## config.mk

```make
export PLATFORM = asap7
export DESIGN_NAME = gray_colormap
export DESIGN_NICKNAME = d
export VERILOG_FILES = /design/src/rtl/image_filter_pkg.sv /design/src/rtl/colormap_lut.sv /design/src/rtl/gray_colormap.sv
export SDC_FILE = /design/constraint.sdc
export NUM_CORES = 1
export LEC_CHECK = 0
export BUFFER_PORTS_ARGS = -buffer_cell BUFx2_ASAP7_75t_R
export CORE_MARGIN = 3
export CORE_UTILIZATION = 54
export CORNER = TC
export DETAILED_ROUTE_END_ITERATION = 10
export PLACE_DENSITY = 0.88
export SLEW_MARGIN = 20
export SYNTH_ARGS = -nofsm -noshare
export SYNTH_HDL_FRONTEND = slang
export SYNTH_SLANG_ARGS = --single-unit
export TNS_END_PERCENT = 10
```

## constraint.sdc

```tcl
# times in ps, capacitances in fF
create_clock -name clk -period 450 [get_ports clk]
set_input_delay 90 -clock clk [delete_from_list [all_inputs] [get_ports clk]]
set_output_delay 90 -clock clk [all_outputs]
set_load 2 [all_outputs]
```

## src/rtl/image_filter_pkg.sv

```systemverilog
// Shared definitions for the image filter blocks: colormap selection
// codes, the heat-map breakpoints and a saturation helper.
package image_filter_pkg;

  typedef enum logic [1:0] {
    CM_GRAY  = 2'd0,
    CM_HEAT  = 2'd1,
    CM_INV   = 2'd2,
    CM_SEPIA = 2'd3
  } cm_mode_t;

  // Luminance levels where the heat map moves from red to yellow to white
  localparam logic [7:0] HEAT_BP_LOW  = 8'd85;
  localparam logic [7:0] HEAT_BP_HIGH = 8'd170;

  // Clamp a 10-bit intermediate product to the 8-bit channel range
  function automatic logic [7:0] sat8(input logic [9:0] value);
    return (value > 10'd255) ? 8'hFF : value[7:0];
  endfunction

endpackage

```

## src/rtl/colormap_lut.sv

```systemverilog
// Combinational per-pixel mapping from an 8-bit luminance and a colormap
// select to a packed {R, G, B} colour.
module colormap_lut
  import image_filter_pkg::*;
(
  input  logic [7:0]  gray,
  input  logic [1:0]  mode,
  output logic [23:0] rgb
);

  logic [9:0] heat_r_full;
  logic [9:0] heat_g_full;
  logic [9:0] heat_b_full;
  logic [7:0] inv;
  logic [7:0] sepia_g;
  logic [7:0] sepia_b;

  // Heat products are formed at 10 bits and clamped, so they never wrap
  always_comb begin
    heat_r_full = 10'd3 * {2'b00, gray};
    heat_g_full = '0;
    heat_b_full = '0;
    if (gray >= HEAT_BP_LOW) begin
      heat_g_full = 10'd3 * {2'b00, 8'(gray - HEAT_BP_LOW)};
    end
    if (gray >= HEAT_BP_HIGH) begin
      heat_b_full = 10'd3 * {2'b00, 8'(gray - HEAT_BP_HIGH)};
    end
    inv     = 8'hFF - gray;
    sepia_g = 8'((11'd7 * {3'b000, gray}) >> 3);
    sepia_b = 8'((11'd5 * {3'b000, gray}) >> 3);
  end

  // Select the channel triple for the requested colormap
  always_comb begin
    rgb = {gray, gray, gray};
    case (cm_mode_t'(mode))
      CM_GRAY:  rgb = {gray, gray, gray};
      CM_HEAT:  rgb = {sat8(heat_r_full), sat8(heat_g_full), sat8(heat_b_full)};
      CM_INV:   rgb = {inv, inv, inv};
      CM_SEPIA: rgb = {gray, sepia_g, sepia_b};
      default:  rgb = {gray, gray, gray};
    endcase
  end

endmodule

```

## src/rtl/gray_colormap.sv

```systemverilog
// Two-stage valid/ready pipeline turning a gray pixel stream into RGB.
// Stage 1 holds the pixel with the colormap it must use; stage 2 holds the
// mapped colour. The colormap is chosen at each accepted start-of-frame.
module gray_colormap
  import image_filter_pkg::*;
#(
  parameter int PIPE_STAGES = 2
) (
  input  logic        clk,
  input  logic        rst_n,
  input  logic        in_valid,
  output logic        in_ready,
  input  logic [7:0]  gray_in,
  input  logic        in_sof,
  input  logic [1:0]  mode_in,
  output logic        out_valid,
  input  logic        out_ready,
  output logic [23:0] pixel_out,
  output logic        out_sof
);

  if (PIPE_STAGES != 2) begin : g_bad_depth
    $error("gray_colormap only supports PIPE_STAGES = 2");
  end

  logic        v1;
  logic        sof1;
  logic [7:0]  gray1;
  cm_mode_t    mode1;
  cm_mode_t    mode_reg;
  cm_mode_t    mode_eff;
  logic        v2;
  logic        s1_adv;
  logic        s2_adv;
  logic        accept;
  logic [23:0] rgb1;

  // A stage may load when it is empty or its contents move on this cycle
  assign s2_adv   = !v2 || out_ready;
  assign s1_adv   = !v1 || s2_adv;
  assign in_ready = s1_adv;
  assign accept   = in_valid && s1_adv;
  assign mode_eff = in_sof ? cm_mode_t'(mode_in) : mode_reg;

  assign out_valid = v2;

  // Remember the frame's colormap; only a start-of-frame pixel changes it
  always_ff @(posedge clk or negedge rst_n) begin
    if (!rst_n) begin
      mode_reg <= CM_GRAY;
    end else if (accept && in_sof) begin
      mode_reg <= cm_mode_t'(mode_in);
    end
  end

  // Stage 1: capture the accepted pixel together with its effective mode
  always_ff @(posedge clk or negedge rst_n) begin
    if (!rst_n) begin
      v1    <= 1'b0;
      sof1  <= 1'b0;
      gray1 <= '0;
      mode1 <= CM_GRAY;
    end else if (s1_adv) begin
      v1 <= in_valid;
      if (in_valid) begin
        sof1  <= in_sof;
        gray1 <= gray_in;
        mode1 <= mode_eff;
      end
    end
  end

  colormap_lut u_lut (
    .gray (gray1),
    .mode (mode1),
    .rgb  (rgb1)
  );

  // Stage 2: register the mapped colour; held while downstream stalls
  always_ff @(posedge clk or negedge rst_n) begin
    if (!rst_n) begin
      v2        <= 1'b0;
      pixel_out <= '0;
      out_sof   <= 1'b0;
    end else if (s2_adv) begin
      v2 <= v1;
      if (v1) begin
        pixel_out <= rgb1;
        out_sof   <= sof1;
      end
    end
  end

endmodule

```

==> flow_metrics.tcl <==
set metrics [dict create \
    largestRegisters "pixel_out x24, gray1 x8" \
    drt_pre_antenna_iters 4 \
    routed-via-count 3960 \
    synth_top_area_share 0.2881 \
    final_area_um2 60.90 \
    layout-drive-gt1-share 0.4182 \
    die_h_um 15.87 \
    area_growth_pct 15.71 \
    slew_headroom 0.4143 \
    drt_iter0_drc 141 \
    largest_register_ffs 24 \
    hold_class "primary input to flop" \
    synth_cell_types 39 \
    grt_pass1_vias 3531 \
    hold_buffers 0 \
    initial_core_util 0.5667 \
    gp_congestion 0.5900 \
    final-seq-area_um2 15.16 \
    clkSinkCount 40 \
    grt_max_degree 41 \
    cts_max_level 2 \
    grt.total_usage 0.05614 \
    num_rows 35 \
    io_buffers 41 \
    dp.cells 550 \
    synth_warnings 1 \
    place_area_um2 59.47 \
    rsz0062_at_grt "yes" \
    r2r_cells 12 \
    synthesis.area_um2 52.63 \
    drt.antenna.violating_nets 0 \
    avgSynthCellArea_um2 0.1313 \
    whs_path_depth 2 \
    fp.dieW_um 15.87 \
    grt_pass1_wl_um 1842 \
    post-layout-total-power_mw 0.6131 \
    core_area_um2 92.87 \
    routedWlPerCell_um 2.065 \
    cap_viol_max_count 0 \
    slew_viol_final 0 \
    async_flop_share 1.000 \
    root_buffer "BUFx2" \
    finClkSkew_ps 6.971 \
    n_antenna_cell 0 \
    multiInputGateArea_um2 32.56 \
    period_needed_ps 442.9 \
    syn_inst 401 \
    critical_path_arrival_ps 478 \
    yosysTopAreaCell "DFFASRHQNx1" \
    leakage_nw 40.84 \
    setup_viol 0 \
    p_per_area_nw_per_um2 10070 \
    dp_hpwl_um 901.6 \
    nNetsFinal 523 \
    max_freq_mhz 2258 \
    fin_ws_ps 7.081 \
    peakVddDrop_v 0.003196 \
    required_ps 485 \
    dieArea_um2 251.9 \
    hold_viol 0 \
    crit_type "flop to flop" \
    gr-total-overflow 0 \
    route.detailed.drc 0 \
    status "completed" \
    ys_seq_area_frac 0.2881 \
    tritoncts "done" \
    worst_pin_slew_ps 187.4 \
    fin_util 0.6557 \
    top_register "pixel_out" \
    ys.flop_type "DFFASRHQNx1" \
    worstSetupEndpointType "flop" \
    critPathLaunchType "flop" \
    final_cells 565 \
    clkTransAtPathRegs_ps 45 \
    n_fill_cell 476 \
    clk_path_buf_depth 2 \
    vias_per_cell 7.009 \
    drt_wl_total_um 1167 \
    worstPathMaxFanout 7 \
    period_share 0.9843 \
    dp_slack_ps 5.794 \
    cts_buffers 5 \
    boundaryPins 42 \
    yosys_register_bits 40 \
    synth_top_cells_by_area "DFFASRHQNx1 29%, XNOR2x2 9.1%, AO21x1 6.5%" \
    insertion_delay_ps 58 \
]
repair_timing:
action,4_1_cts,5_1_grt
gates resized for setup,0,2
pin swaps,0,8
cloned,0,0
endpoints found under the setup margin,1,5
setup buffers,1,6
area by class of cell:
cell class / instances / area share
Inverter: 53 / 0.04070
Clock inverter: 2 / 0.002873
Tie cell: 40 / 0.02873
Tap cell: 70 / 0.03352
Sequential cell: 40 / 0.2490
Clock buffer: 6 / 0.008858
Timing Repair Buffer: 76 / 0.1017
Multi-Input combinational cell: 278 / 0.5346
worst paths after layout:
path	from	to	slack (ps)
setup reg to reg	gray1[3]	pixel_out[5]	7
min in group asynchronous	rst_n	mode_reg[1]	58
hold / removal	out_ready	out_valid	38
setup / recovery	gray1[3]	pixel_out[5]	7
max in group asynchronous	rst_n	pixel_out[23]	346
hold reg to reg	pixel_out[23]	pixel_out[23]	54
cell families (layout without fill, tap and decap cells):
group	Yosys count	count (layout)	share of synthesized area
buffers and inverters	82	137	0.09280
DFF	40	40	0.2881
and+or+nand+nor	83	83	0.1410
adders and majority gates	20	20	0.06925
other	1	40	0.0008310
xor gates and xnor gates	38	38	0.1161
AOI/OAI and AO/OA	137	137	0.2920
power breakdown:
| group | switching [mW] | internal (mW) |
|---|---|---|
| combinational | 0.193 | 0.200 |
| sequential | 0.0242 | 0.137 |
| clock | 0.0388 | 0.0210 |
critical path: stages, from the launching register on:
cell and delay [ps]:
DFFASRHQNx1 68, BUFx3 28, XNOR2x2 40, OR3x1 37
FAx1 34, AO32x1 32, AO22x2 30, FAx1 29
XOR2x2 39, OR3x1 28, AO21x1 20, AO21x1 22
AOI22x1 14
layer usage:
| metal | part of all wire | up-vias | track usage | routed length, µm |
|---|---|---|---|---|
| M1 | - | 1462 | - | - |
| M2 | 0.32 | 2166 | 0.1231 | 378 |
| M3 | 0.49 | 301 | 0.1131 | 573 |
| M4 | 0.14 | 31 | 0.01901 | 165 |
| M5 | 0.042 | 0 | 0.01707 | 49 |
| M6 | 0 | 0 | 0 | 0 |
| M7 | 0 | - | 0 | 0 |
cells in the mapped netlist (12+ instances only):
| master | n |
|---|---|
| NAND2x1 | 19 |
| OAI21x1 | 13 |
| XNOR2x2 | 30 |
| AOI22x1 | 12 |
| INVx1 | 47 |
| AO21x1 | 39 |
| OA21x2 | 28 |
| BUFx2 | 17 |
| DFFASRHQNx1 | 40 |
| OA211x2 | 16 |
| AND3x1 | 14 |
| OR3x1 | 17 |
| FAx1 | 14 |
metrics by stage:
step	setup TNS (ps)	hold WS (ps)
floorplan	-17.98	55.17
detailed placement	0	57.23
global placement	0	56.77
finish	0	37.84
CTS	0	37.31
global route	-1.765	34.59
layout by cell type, fill, tap and decap left out, types with 2 or more instances in the layout:
master / Yosys / layout
BUFx2: 17 / 46
OA21x2: 28 / 28
OAI22x1: 3 / 3
OR3x1: 17 / 17
BUFx6f: 2 / 2
INVx4: 1 / 4
BUFx3: 9 / 32
AND2x2: 10 / 10
INVx1: 47 / 47
AO21x2: 2 / 2
XOR2x2: 7 / 7
XNOR2x2: 30 / 30
AO32x1: 2 / 2
OA22x2: 4 / 4
TIEHIx1: 1 / 40
AOI22x1: 12 / 12
OA211x2: 16 / 16
MAJx2: 6 / 6
NOR2x1: 10 / 10
DFFASRHQNx1: 40 / 40
INVx2: 4 / 3
OR2x2: 9 / 9
AOI21x1: 11 / 11
NAND2x1: 19 / 19
AO22x1: 4 / 3
AO21x1: 39 / 39
FAx1: 14 / 14
AND3x1: 14 / 14
OAI21x1: 13 / 13
Note: power is estimated with default switching activity, not from simulation.
